### src/rtl/uart_tx_arbiter_if.sv
// Bus between N byte requesters, the arbiter and one UART transmit core.
// The arbiter connects through the master modport. A requester/TX-core
// model connects through the slave modport.
interface uart_tx_arbiter_if #(
  parameter int N = 4
);
  localparam int OW = $clog2(N);

  logic [N-1:0]   req;
  logic [8*N-1:0] data;
  logic [N-1:0]   last;
  logic [N-1:0]   ack;
  logic           tx_start;
  logic [7:0]     tx_data;
  logic           tx_busy;
  logic [OW-1:0]  owner;
  logic           locked;
  logic           to_err;

  modport master (
    input  req, data, last, tx_busy,
    output ack, tx_start, tx_data, owner, locked, to_err
  );

  modport slave (
    output req, data, last, tx_busy,
    input  ack, tx_start, tx_data, owner, locked, to_err
  );
endinterface

### src/rtl/uart_tx_arbiter.sv
// Round-robin arbiter that shares one UART transmitter among N requesters.
// When a requester presents a byte with last=0, it keeps the grant until it
// sends a byte with last=1, or until its packet stalls for LOCK_TO idle cycles.
module uart_tx_arbiter #(
  parameter int N       = 4,
  parameter int LOCK_TO = 1000
) (
  input  logic              clk,
  input  logic              rst_n,
  uart_tx_arbiter_if.master bus
);

  localparam int OW = $clog2(N);
  localparam int CW = $clog2(LOCK_TO + 1);

  typedef enum logic [1:0] {
    IDLE,
    START,
    BUSY
  } state_t;

  state_t        state;
  logic [OW-1:0] rr_ptr;
  logic [CW-1:0] to_cnt;
  logic          last_q;

  logic          any_req;
  logic          owner_req;
  logic          do_grant;
  logic          to_hit;
  logic [OW-1:0] rr_pick;
  logic [OW-1:0] grant_idx;
  logic [7:0]    grant_byte;
  logic          grant_last;
  logic [N-1:0]  grant_onehot;

  // Return the next requester index, wrapping from N-1 back to 0.
  function automatic logic [OW-1:0] wrap_inc(input logic [OW-1:0] x);
    if (int'(x) == N - 1) begin
      return '0;
    end
    return x + 1'b1;
  endfunction

  // Return the first set request bit at or after ptr, searching modulo N.
  function automatic logic [OW-1:0] rr_select(input logic [N-1:0] r,
                                              input logic [OW-1:0] ptr);
    logic [OW-1:0] sel;
    logic          found;
    int            idx;
    sel   = ptr;
    found = 1'b0;
    for (int i = 0; i < N; i++) begin
      idx = (int'(ptr) + i) % N;
      if (!found && r[idx]) begin
        sel   = OW'(idx);
        found = 1'b1;
      end
    end
    return sel;
  endfunction

  // Choose the grant candidate. While a packet is locked, only its owner is eligible.
  always_comb begin
    any_req      = |bus.req;
    owner_req    = bus.req[bus.owner];
    rr_pick      = rr_select(bus.req, rr_ptr);
    grant_idx    = bus.locked ? bus.owner : rr_pick;
    do_grant     = !bus.tx_busy && (bus.locked ? owner_req : any_req);
    to_hit       = bus.locked && !owner_req && (to_cnt == CW'(LOCK_TO - 1));
    grant_byte   = bus.data[int'(grant_idx)*8 +: 8];
    grant_last   = bus.last[grant_idx];
    grant_onehot = '0;
    grant_onehot[grant_idx] = 1'b1;
  end

  // Main FSM. It registers every output. Pulse outputs default low each cycle.
  always_ff @(posedge clk or negedge rst_n) begin
    if (!rst_n) begin
      state        <= IDLE;
      rr_ptr       <= '0;
      to_cnt       <= '0;
      last_q       <= 1'b0;
      bus.ack      <= '0;
      bus.tx_start <= 1'b0;
      bus.tx_data  <= 8'h00;
      bus.owner    <= '0;
      bus.locked   <= 1'b0;
      bus.to_err   <= 1'b0;
    end else begin
      bus.ack      <= '0;
      bus.tx_start <= 1'b0;
      bus.to_err   <= 1'b0;
      case (state)
        IDLE: begin
          if (do_grant) begin
            bus.owner    <= grant_idx;
            bus.tx_data  <= grant_byte;
            bus.ack      <= grant_onehot;
            bus.tx_start <= 1'b1;
            last_q       <= grant_last;
            state        <= START;
          end else if (to_hit) begin
            bus.locked <= 1'b0;
            bus.to_err <= 1'b1;
            rr_ptr     <= wrap_inc(bus.owner);
            to_cnt     <= '0;
          end else if (bus.locked && !owner_req) begin
            to_cnt <= to_cnt + 1'b1;
          end
        end
        START: begin
          to_cnt <= '0;
          if (last_q) begin
            bus.locked <= 1'b0;
            rr_ptr     <= wrap_inc(bus.owner);
          end else begin
            bus.locked <= 1'b1;
          end
          state <= BUSY;
        end
        BUSY: begin
          if (!bus.tx_busy) begin
            state <= IDLE;
          end
        end
        default: state <= IDLE;
      endcase
    end
  end

endmodule

### src/flat_wrapper.sv
// flat-port wrapper written by rule: the top's interface ports become plain ports
module uart_tx_arbiter_flat 
#(
  parameter int N       = 4,
  parameter int LOCK_TO = 1000
)
  (clk, rst_n, bus_req, bus_data, bus_last, bus_tx_busy, bus_ack, bus_tx_start, bus_tx_data, bus_owner, bus_locked, bus_to_err);
  uart_tx_arbiter_if #(.N(N)) bus_i ();
  input  logic clk;
  input  logic rst_n;
  input wire logic [$bits(bus_i.req)-1:0] bus_req;
  input wire logic [$bits(bus_i.data)-1:0] bus_data;
  input wire logic [$bits(bus_i.last)-1:0] bus_last;
  input wire logic [$bits(bus_i.tx_busy)-1:0] bus_tx_busy;
  output wire logic [$bits(bus_i.ack)-1:0] bus_ack;
  output wire logic [$bits(bus_i.tx_start)-1:0] bus_tx_start;
  output wire logic [$bits(bus_i.tx_data)-1:0] bus_tx_data;
  output wire logic [$bits(bus_i.owner)-1:0] bus_owner;
  output wire logic [$bits(bus_i.locked)-1:0] bus_locked;
  output wire logic [$bits(bus_i.to_err)-1:0] bus_to_err;
  assign bus_i.req = bus_req;
  assign bus_i.data = bus_data;
  assign bus_i.last = bus_last;
  assign bus_i.tx_busy = bus_tx_busy;
  assign bus_ack = bus_i.ack;
  assign bus_tx_start = bus_i.tx_start;
  assign bus_tx_data = bus_i.tx_data;
  assign bus_owner = bus_i.owner;
  assign bus_locked = bus_i.locked;
  assign bus_to_err = bus_i.to_err;
  uart_tx_arbiter #(.N(N), .LOCK_TO(LOCK_TO)) u_core (.clk(clk), .rst_n(rst_n), .bus(bus_i));
endmodule
### config.mk
export PLATFORM = ihp-sg13g2
export DESIGN_NAME = uart_tx_arbiter_flat
export DESIGN_NICKNAME = d
export VERILOG_FILES = /design/src/rtl/uart_tx_arbiter_if.sv /design/src/rtl/uart_tx_arbiter.sv /design/src/flat_wrapper.sv
export SDC_FILE = /design/constraint.sdc
export NUM_CORES = 1
export LEC_CHECK = 0
export ABC_AREA = 1
export BUFFER_PORTS_ARGS = -buffer_cell sg13g2_buf_2
export CORE_UTILIZATION = 56
export DETAILED_ROUTE_END_ITERATION = 10
export PLACE_DENSITY = 0.9
export RECOVER_POWER = 50
export SLEW_MARGIN = 20
export SYNTH_ARGS = -nofsm -noshare
export SYNTH_HDL_FRONTEND = slang
export SYNTH_SLANG_ARGS = --single-unit
### constraint.sdc
create_clock -name clk -period 3.1 [get_ports clk]
set_input_delay 0.155 -clock clk [delete_from_list [all_inputs] [get_ports clk]]
set_output_delay 0.155 -clock clk [all_outputs]
set_load 0.005 [all_outputs]
==> flow_summary.toml, run 1 <==
[sta]
slew_headroom_pct = 86.4
rsz0062_at_grt = "no"
fmax_mhz = 504
drv_fanout = 0
finalSetupViolCount = 0
finalClockSkew_ps = 5.06
finalSetupTns_ps = 0
slew_violations = 0
min_period_ps = 1980
tightestPinTransition_ps = 342
fin_crit_sh_pct = 64.0
worst_slack_ps = 1120
hold_violations = 0

[route]
vias_per_cell = 5.64
drtIter0Drc = 102
wl_mm = 7.27
wl_per_cell_um = 21.6
first_pass_iters = 4
vias = 1900
drc = 0
ant_nets = 0

[power_and_ir_drop]
irDropWorstVdd_mv = 7.60
power.static_leakage_nw = 135
p_per_area_nw_per_um2 = 447

[finish]
final-seq-area_sq_um = 1570
layout_common_cells = "nand2_1, buf_2, nand3_1"
fin_nets = 382
insertedDiodeCount = 0
syn2layout_area_growth_pct = 17.4
final_area_sq_um = 4210
final_common_cell = "nand2_1"
layout-drive-gt1-share_pct = 20.5
fill_cells = 318
multiInputGateArea_sq_um = 1750

[die]
die_h_um = 115
io_pins = 60
die_x_um = 115
start_util_pct = 59.5
core_sq_um = 6020
taps = 0
die_area_sq_um = 13200
core.rowCount = 20

[cts]
cts_setup_buffers = 0
cts-buffers-inserted = 9
cts-root-buf = "buf_4"
htreeDepth = 3
clock_sinks = 32
cts_resized = 0
ctsLongestPathBuffers = 2
clock_latency_ps = 220
cts_tree = "built"
path_clk_slew_ps = 40
hold_buffers = 0

[placement]
port_buffers = 59
dp_worst_setup_slack_ps = 1180
gp_congestion = 0.601
hpwl_mm = 6.02
dpl_cell_area_sq_um = 4100

[critical_path]
max_stage_delay_ps = 230
critPathBufInv = 4
crit_arrival_ps = 2080
r2r_setup_slack_ps = 1120
startpoint_type = "flip-flop"
path_max_fanout = 8
critPathCaptureType = "flip-flop"
crit_family = "simple AND/OR/NAND/NOR gates"
worstSetupPathType = "reg2reg"
worstPathRequired_ps = 3200
critPathSlowestCell = "buf_1"
crit_chain = "buf_1, nand2_1, nand3_1, nand2_1, nand2_1, a21oi_1, nand2_1, nand3_1, nand2_2, buf_1, buf_1, buf_1, nand4_1, nand3_1, nor2b_1, nor2b_2"

[job]
cap_violations = 0

[synthesis]
syn_nets = 307
synth_area_sq_um = 3580
syn-instance-count = 264
avgSynthCellArea_sq_um = 13.6
synth_warnings = 1
synth.area.top_cells = "dfrbpq_1, nand2_1, nand3_1"
ys_ff_latch = 32
synth_top_area_share_pct = 43.8
synth_largest_area_cell = "dfrbpq_1"
yosysUniqueCellTypes = 24
ys_seq_area_share_pct = 43.8

[grt]
grt_pass1_vias = 1953
grt_max_degree = 9
antenna_found_initial = 0
overflow = 0
grt_pass1_wl_mm = 11.8
grt_usage_pct = 8.12

[hold_path]
hold_class = "in2reg"

[status]
status = "finished clean"
==> synth_stat cells <==
master,number
nand2_1,46
nand3_1,35
dfrbpq_1,32
nor2_1,28
inv_1,22
a21oi_1,18
nor2b_1,15
nor3_1,13
nand4_1,10
nand2_2,8
o21ai_1,7
buf_1,6
nand2b_1,5
nor2b_2,4
buf_8,3
nor2_2,3
xor2_1,2
a21o_1,1
a221oi_1,1
and3_1,1
inv_2,1
inv_8,1
nor4_1,1
xnor2_1,1
==> path summary, 6_finish.rpt <==
check,start,endpoint,cells after the start
setup / recovery,u_core.rr_ptr[0],u_core.bus.tx_data[7],16
hold / removal,bus_tx_busy,u_core.state[0],2
setup reg to reg,u_core.rr_ptr[0],u_core.bus.tx_data[7],16
hold reg to reg,u_core.to_cnt[1],u_core.to_cnt[1],2
max in group asynchronous,rst_n,u_core.to_cnt[2],3
min in group asynchronous,rst_n,u_core.state[1],1
==> stage by stage <==
| stage | std cells | utilization (%) | hold slack [ps] | total power, mW |
|---|---|---|---|---|
| finish | 337 | 69.8 | 73.9 | 1.88 |
| global route | 337 | 69.8 | 55.9 | 2.03 |
| CTS | 337 | 70.3 | 63.3 | 1.90 |
| detailed placement | 328 | 68.1 | 282 | 1.70 |
| global placement | 328 | 68.1 | 275 | 1.67 |
| floorplan | 264 | - | 214 | 1.50 |
==> flip-flops by register name (all words and copies together) (netlist names), 2 cells and up <==
register	flops
u_core.state	2
u_core.rr_ptr	2
u_core.to_cnt	10
u_core.bus.ack	4
u_core.bus.owner	2
u_core.bus.tx_data	8
==> cell families (layout without fill, tap and decap cells) <==
kind of cell              count (synthesis)  count (layout)  synth area share, %
buffers and inverters                    33             106                 7.24
xor gates and xnor gates                  3               3                 1.22
and+or+nand+nor                         169             169                 40.7
DFF                                      32              32                 43.8
AOI/OAI and AO/OA                        27              27                 7.09
==> power by group <==
part / switching [mW] / internal, mW
combinational: 0.520 / 0.322
sequential: 0.0637 / 0.778
clock: 0.0912 / 0.106
total: 0.675 / 1.21
==> layer usage <==
layer / routed length [um] / share of wire [%] / GRT usage [%] / vias up
Metal1: - / - / - / 1043
Metal4: 202 / 2.8 / 0 / 0
Metal5: 0 / 0 / 0 / -
Metal2: 3830 / 53 / 20.4 / 823
Metal3: 3230 / 44 / 12.9 / 34
==> worst reg2reg max path: cells and delay by family (launching register included) <==
kind,cells,stage delay [ps]
AOI/OAI and AO/OA,1,60
and+or+nand+nor,11,870
buffers and inverters,4,770
DFF,1,190
==> layout make-up <==
class                      instances  share of cell area (%)
clock buffer                       9                    3.11
sequential                        32                    37.3
multi-input combinational        199                    41.7
timing repair buffer              73                    14.5
inverter                          24                    3.45
Power figures use the tool's default switching activity.
==> run 2: changes to the inputs <==
--- a/config.mk
+++ b/config.mk
@@ -5,11 +5,11 @@
 export SDC_FILE = /design/constraint.sdc
 export NUM_CORES = 1
 export LEC_CHECK = 0
-export ABC_AREA = 1
+export ABC_AREA = 0
 export BUFFER_PORTS_ARGS = -buffer_cell sg13g2_buf_2
-export CORE_UTILIZATION = 56
+export CORE_UTILIZATION = 49
 export DETAILED_ROUTE_END_ITERATION = 10
-export PLACE_DENSITY = 0.9
+export PLACE_DENSITY = 0.83
 export RECOVER_POWER = 50
 export SLEW_MARGIN = 20
 export SYNTH_ARGS = -nofsm -noshare
==> constraint.sdc (replaced) <==
create_clock -name clk -period 1.7 [get_ports clk]
set_input_delay 0.085 -clock clk [delete_from_list [all_inputs] [get_ports clk]]
set_output_delay 0.085 -clock clk [all_outputs]
set_load 0.005 [all_outputs]
==> run 2 against run 1 <==
  * Design area increased by 3.3%
  * Register-to-register slack lost 940 ps
  * Routed wire length is 2.1% higher
  * Clock skew shrank 0.70 ps
==> flow_summary.toml, run 2 <==
[critical_path]
reg2reg_to = "u_core.bus.tx_data[2]"
startpoint_type = "flip-flop"
crit_arrival_ps = 1620
worstSetupPathType = "reg2reg"
worst-r2r-cell-count = 8
rr_startpoint = "u_core.rr_ptr[1]"
worstPathRequired_ps = 1800
r2r_setup_slack_ps = 180
critPathCaptureType = "flip-flop"
path_max_fanout = 8

[route]
first_pass_iters = 4
wl_per_cell_um = 22.6
wl_mm = 7.42
vias = 1937
ant_nets = 0
drtIter0Drc = 132
vias_per_cell = 5.89
drc = 0

[finish]
top_register = "u_core.to_cnt"
largestRegisters = "u_core.to_cnt x10, u_core.bus.tx_data x8, u_core.bus.ack x4"
layout_common_cells = "buf_2, nor2_1, buf_1"
syn2layout_area_growth_pct = 19.0
final_common_cell = "buf_2"
fill_cells = 389
fin_nets = 374
layout-drive-gt1-share_pct = 18.2
insertedDiodeCount = 0
fin_util_pct = 60.8
final_cells = 329
largest_reg_flops = 10

[synthesis]
synth_warnings = 1
synth_comb_area_leader = "simple AND/OR/NAND/NOR gates"
synth.most_common_cell = "nor2_1"
synth_compound_area_share_pct = 10.5
synthFlopType = "dfrbpq_1"
syn_nets = 294
synth.area.top_cells = "dfrbpq_1, mux2_1, nor2_1"
synth_top_area_share_pct = 43.0
synthMuxAreaShare_pct = 8.95
synth_largest_area_cell = "dfrbpq_1"
synth_commonest_cells = "nor2_1, dfrbpq_1, inv_1, nand2_1, mux2_1"
ys_ff_latch = 32
synthSimpleGateAreaFrac_pct = 29.3
syn-instance-count = 251
yosysUniqueCellTypes = 29
ys_seq_area_share_pct = 43.0
synth_area_sq_um = 3650
avgSynthCellArea_sq_um = 14.5
synth_xor_area_share_pct = 2.39

[grt]
overflow = 0
grt_max_degree = 9
grt_usage_pct = 7.40
grt_pass1_vias = 2029
grt_pass1_wl_mm = 12.2
antenna_found_initial = 0

[cts]
clock_latency_ps = 220
cts_setup_buffers = 0
cts-buffers-inserted = 9
path_clk_slew_ps = 40
cts-root-buf = "buf_4"
cts_resized = 0
htreeDepth = 3
clock_sinks = 32
ctsLongestPathBuffers = 2
cts_tree = "built"
hold_buffers = 0

[placement]
gp_congestion = 0.554
hpwl_mm = 5.96
port_buffers = 59
dp.cells = 320

[power_and_ir_drop]
p_per_area_nw_per_um2 = 699
irDropWorstVdd_mv = 5.79
power.static_leakage_nw = 197

[sta]
hold_ws_ps = 48.7
finalClockSkew_ps = 4.36
min_period_ps = 1520
drv_fanout = 0
tightestPinTransition_ps = 401
fmax_mhz = 656
rsz0062_at_grt = "no"
finalSetupTns_ps = 0
slew_headroom_pct = 84.0
finalSetupViolCount = 0
hold_violations = 0
slew_violations = 0
fin_crit_sh_pct = 89.7

[hold_path]
whs_endpoint = "u_core.state[1]"
min_path_cells = 3
hp-start = "bus_tx_busy"
hold_class = "in2reg"

[die]
die_x_um = 121
io_pins = 60
core_sq_um = 7150
taps = 0
die_area_sq_um = 14700
core.rowCount = 22
die_h_um = 121
start_util_pct = 51.1

[job]
cap_violations = 0

[status]
status = "finished clean"
[run 2: cell types whose count changed in the layout (fill, tap and decap cells not counted), sizes merged, moves of 8 or more]
cell   previous run  this run
nand2            54        19
nor2b            19         7
nand4            10         1
and2              0         9
o21ai             7        15
nor2             31        45
nor4              1         9
nand3            35         5
mux2              0        18
[run 2: critical path: stages, from the launching register on]
cell and delay (ps):
dfrbpq_1 270, nor2b_1 150, o21ai_1 120, a221oi_1 160, buf_2 150, buf_1 190
nor2_1 70, nor4_1 210, nor3_1 70
[run 2: how the worst max path moves through the flow]
stage / startpoint / to / slack [ps] / cells past startpoint
after global placement: u_core.rr_ptr[1] / u_core.bus.tx_data[4] / 250 / 8
final: u_core.rr_ptr[1] / u_core.bus.tx_data[2] / 180 / 8
after detailed placement: u_core.rr_ptr[1] / u_core.bus.tx_data[4] / 210 / 8
after floorplan: u_core.bus.owner[1] / u_core.rr_ptr[1] / 390 / 7
after CTS: u_core.rr_ptr[1] / u_core.bus.tx_data[4] / 190 / 8
after global routing: u_core.rr_ptr[1] / u_core.bus.tx_data[4] / 50 / 8
[run 2: stage by stage]
step	worst slack, ps	instance area, sq um	power [mW]
after global placement	248	4240	2.68
final	176	4340	3.04
after floorplan	388	3650	2.33
after CTS	191	4370	3.07
after detailed placement	208	4240	2.71
after global routing	53.2	4340	3.25
[run 2: cells by family (layout without fill, tap and decap cells)]
family,Yosys count,count (layout)
simple gates,124,124
compound gates,39,39
flops,32,32
buf+inv,32,110
mux,18,18
xor+xnor,6,6
[run 2: layer usage]
metal | wire length (um) | track usage, % | part of all wire, %
Metal4 | 138 | 0 | 1.9
Metal5 | 0 | 0 | 0
Metal2 | 3880 | 18.4 | 52
Metal3 | 3400 | 12.0 | 46
[run 2: final cells by class]
type                    count  area (sq um)  share of cell area, %
clock buffers               9           131                   3.01
inverters                  21           116                   2.67
multi-input cells         187          1870                   42.9
flip-flops and latches     32          1570                   36.1
repair buffers             80           664                   15.3
[run 2: where the power goes]
part | switching (mW) | total (mW) | internal (mW)
sequential | 0.133 | 1.50 | 1.37
clock | 0.167 | 0.360 | 0.193
combinational | 0.629 | 1.18 | 0.548
==> run 3: changes to the inputs <==
--- a/config.mk
+++ b/config.mk
@@ -7,9 +7,11 @@
 export LEC_CHECK = 0
 export ABC_AREA = 0
 export BUFFER_PORTS_ARGS = -buffer_cell sg13g2_buf_2
-export CORE_UTILIZATION = 49
+export CORE_UTILIZATION = 50
+export CTS_BUF_LIST = sg13g2_buf_8
 export DETAILED_ROUTE_END_ITERATION = 10
-export PLACE_DENSITY = 0.83
+export MAX_ROUTING_LAYER = Metal4
+export PLACE_DENSITY = 0.85
 export RECOVER_POWER = 50
 export SLEW_MARGIN = 20
 export SYNTH_ARGS = -nofsm -noshare
==> run 3 against run 2 <==
  * Clock skew fell by 1.7 ps
  * Highest routed layer unchanged
  * Total power up 8.3%
  * Largest cell class unchanged
  * Critical path depth shrank 1
  * Critical endpoint is now u_core.bus.tx_data[7]
==> flow_summary.toml, run 3 (synthesis results as in run 2) <==
[route]
wl_metal2_mm = 4.18
vias = 1970
ant_nets = 0
drtIter0Drc = 160
dr_wl_metal3_mm = 3.48
first_pass_iters = 4
vias_per_cell = 5.97
wl_mm = 7.88
route.metal4.wl_um = 223
drc = 0
wl_per_cell_um = 23.9

[critical_path]
path_max_fanout = 8
startpoint_type = "flip-flop"
crit_arrival_ps = 1560
worstPathRequired_ps = 1740
critPathCaptureType = "flip-flop"
startpoint = "u_core.rr_ptr[1]"
worstSetupPathType = "reg2reg"
rr_startpoint = "u_core.rr_ptr[1]"

[sta]
hold_violations = 0
slew_violations = 0
finalClockSkew_ps = 2.66
min_period_ps = 1520
tightestPinTransition_ps = 442
rsz0062_at_grt = "no"
finalSetupViolCount = 0
drv_fanout = 0
fin_crit_sh_pct = 89.3
slew_headroom_pct = 82.4
finalSetupTns_ps = 0
fmax_mhz = 659

[cts]
clock_sinks = 32
cts_resized = 0
cts_tree = "built"
htreeDepth = 3
cts-root-buf = "buf_8"
hold_buffers = 0
ctsLongestPathBuffers = 2
clock_latency_ps = 170
cts_setup_buffers = 0
cts-buffers-inserted = 9
path_clk_slew_ps = 20

[die]
die_x_um = 120
io_pins = 60
taps = 0
die_h_um = 120
die_area_sq_um = 14500
core_sq_um = 7070
start_util_pct = 51.6
core.rowCount = 22

[status]
status = "finished clean"

[finish]
final-seq-area_sq_um = 1570
layout_common_cells = "buf_2, nor2_1, buf_1"
fill_cells = 377
layout-drive-gt1-share_pct = 17.6
top_register = "u_core.to_cnt"
largest_reg_flops = 10
syn2layout_area_growth_pct = 21.4
multiInputGateArea_sq_um = 1870
largestRegisters = "u_core.to_cnt x10, u_core.bus.tx_data x8, u_core.bus.ack x4"
fin_nets = 375
insertedDiodeCount = 0
final_common_cell = "buf_2"

[power_and_ir_drop]
pwr-share-clk_pct = 17.8
internal_power_mw = 2.30
p_per_area_nw_per_um2 = 743
p_switching_uw = 984
p_sw_share_pct = 29.9
power.static_leakage_nw = 188
combPwrFrac_pct = 36.7
power_frac_seq_pct = 45.5
irDropWorstVdd_mv = 7.89
total_power_mw = 3.29

[grt]
grt_usage_pct = 11.1
antenna_found_initial = 0
grt_pass1_vias = 2045
grt_pass1_wl_mm = 12.6
grt_max_degree = 9
overflow = 0

[job]
cap_violations = 0

[placement]
gp_congestion = 0.686
hpwl_mm = 6.27
port_buffers = 59

[hold_path]
hp-start = "bus_tx_busy"
hold_class = "in2reg"
[run 3: path summary, 6_finish.rpt]
check,end,slack (ps),depth (start not counted)
setup / recovery,u_core.bus.tx_data[7],180,7
hold / removal,u_core.state[1],100,3
setup reg to reg,u_core.bus.tx_data[7],180,7
hold reg to reg,u_core.to_cnt[2],300,2
max in group asynchronous,u_core.to_cnt[0],990,3
min in group asynchronous,u_core.to_cnt[7],210,1
[run 3: layer usage]
layer | up-vias | share of wire (%) | track usage, %
Metal1 | 1034 | - | -
Metal2 | 898 | 53 | 20.8
Metal3 | 38 | 44 | 12.0
Metal4 | 0 | 2.8 | 0.198
Metal5 | - | 0 | -
[run 3: worst max-delay path, stage by stage, from the launching register on]
cell,delay [ps]
dfrbpq_1,260
nor2b_1,140
o21ai_1,120
a221oi_1,330
buf_1,230
nor2_1,60
nor4_1,190
nor3_1,70
[run 3: cell type report]
class                           count  share of cell area, %
Multi-Input combinational cell    187                   42.1
Inverter                           21                   2.62
Sequential cell                    32                   35.4
Clock buffer                        9                   4.79
Timing Repair Buffer               81                   15.1
[run 3: through the flow]
stage | setup WS [ps] | hold slack, ps | util [%] | cell area (sq um) | cells
CTS | 204 | 93.2 | 63.1 | 4460 | 330
detailed placement | 216 | 272 | 60.1 | 4240 | 321
finish | 182 | 99.3 | 62.7 | 4430 | 330
global placement | 215 | 270 | 60.1 | 4240 | 321
floorplan | 388 | 182 | - | 3650 | 251
global route | 62.9 | 94.5 | 62.7 | 4430 | 330
[run 3: power groups by stage]
stage               clock (mW)  sequential [mW]  combinational (mW)
detailed placement           0             1.50                1.22
global placement             0             1.50                1.18
CTS                      0.596             1.50                1.23
finish                   0.587             1.49                1.21
floorplan                    0             1.47               0.860
global route             0.630             1.52                1.35
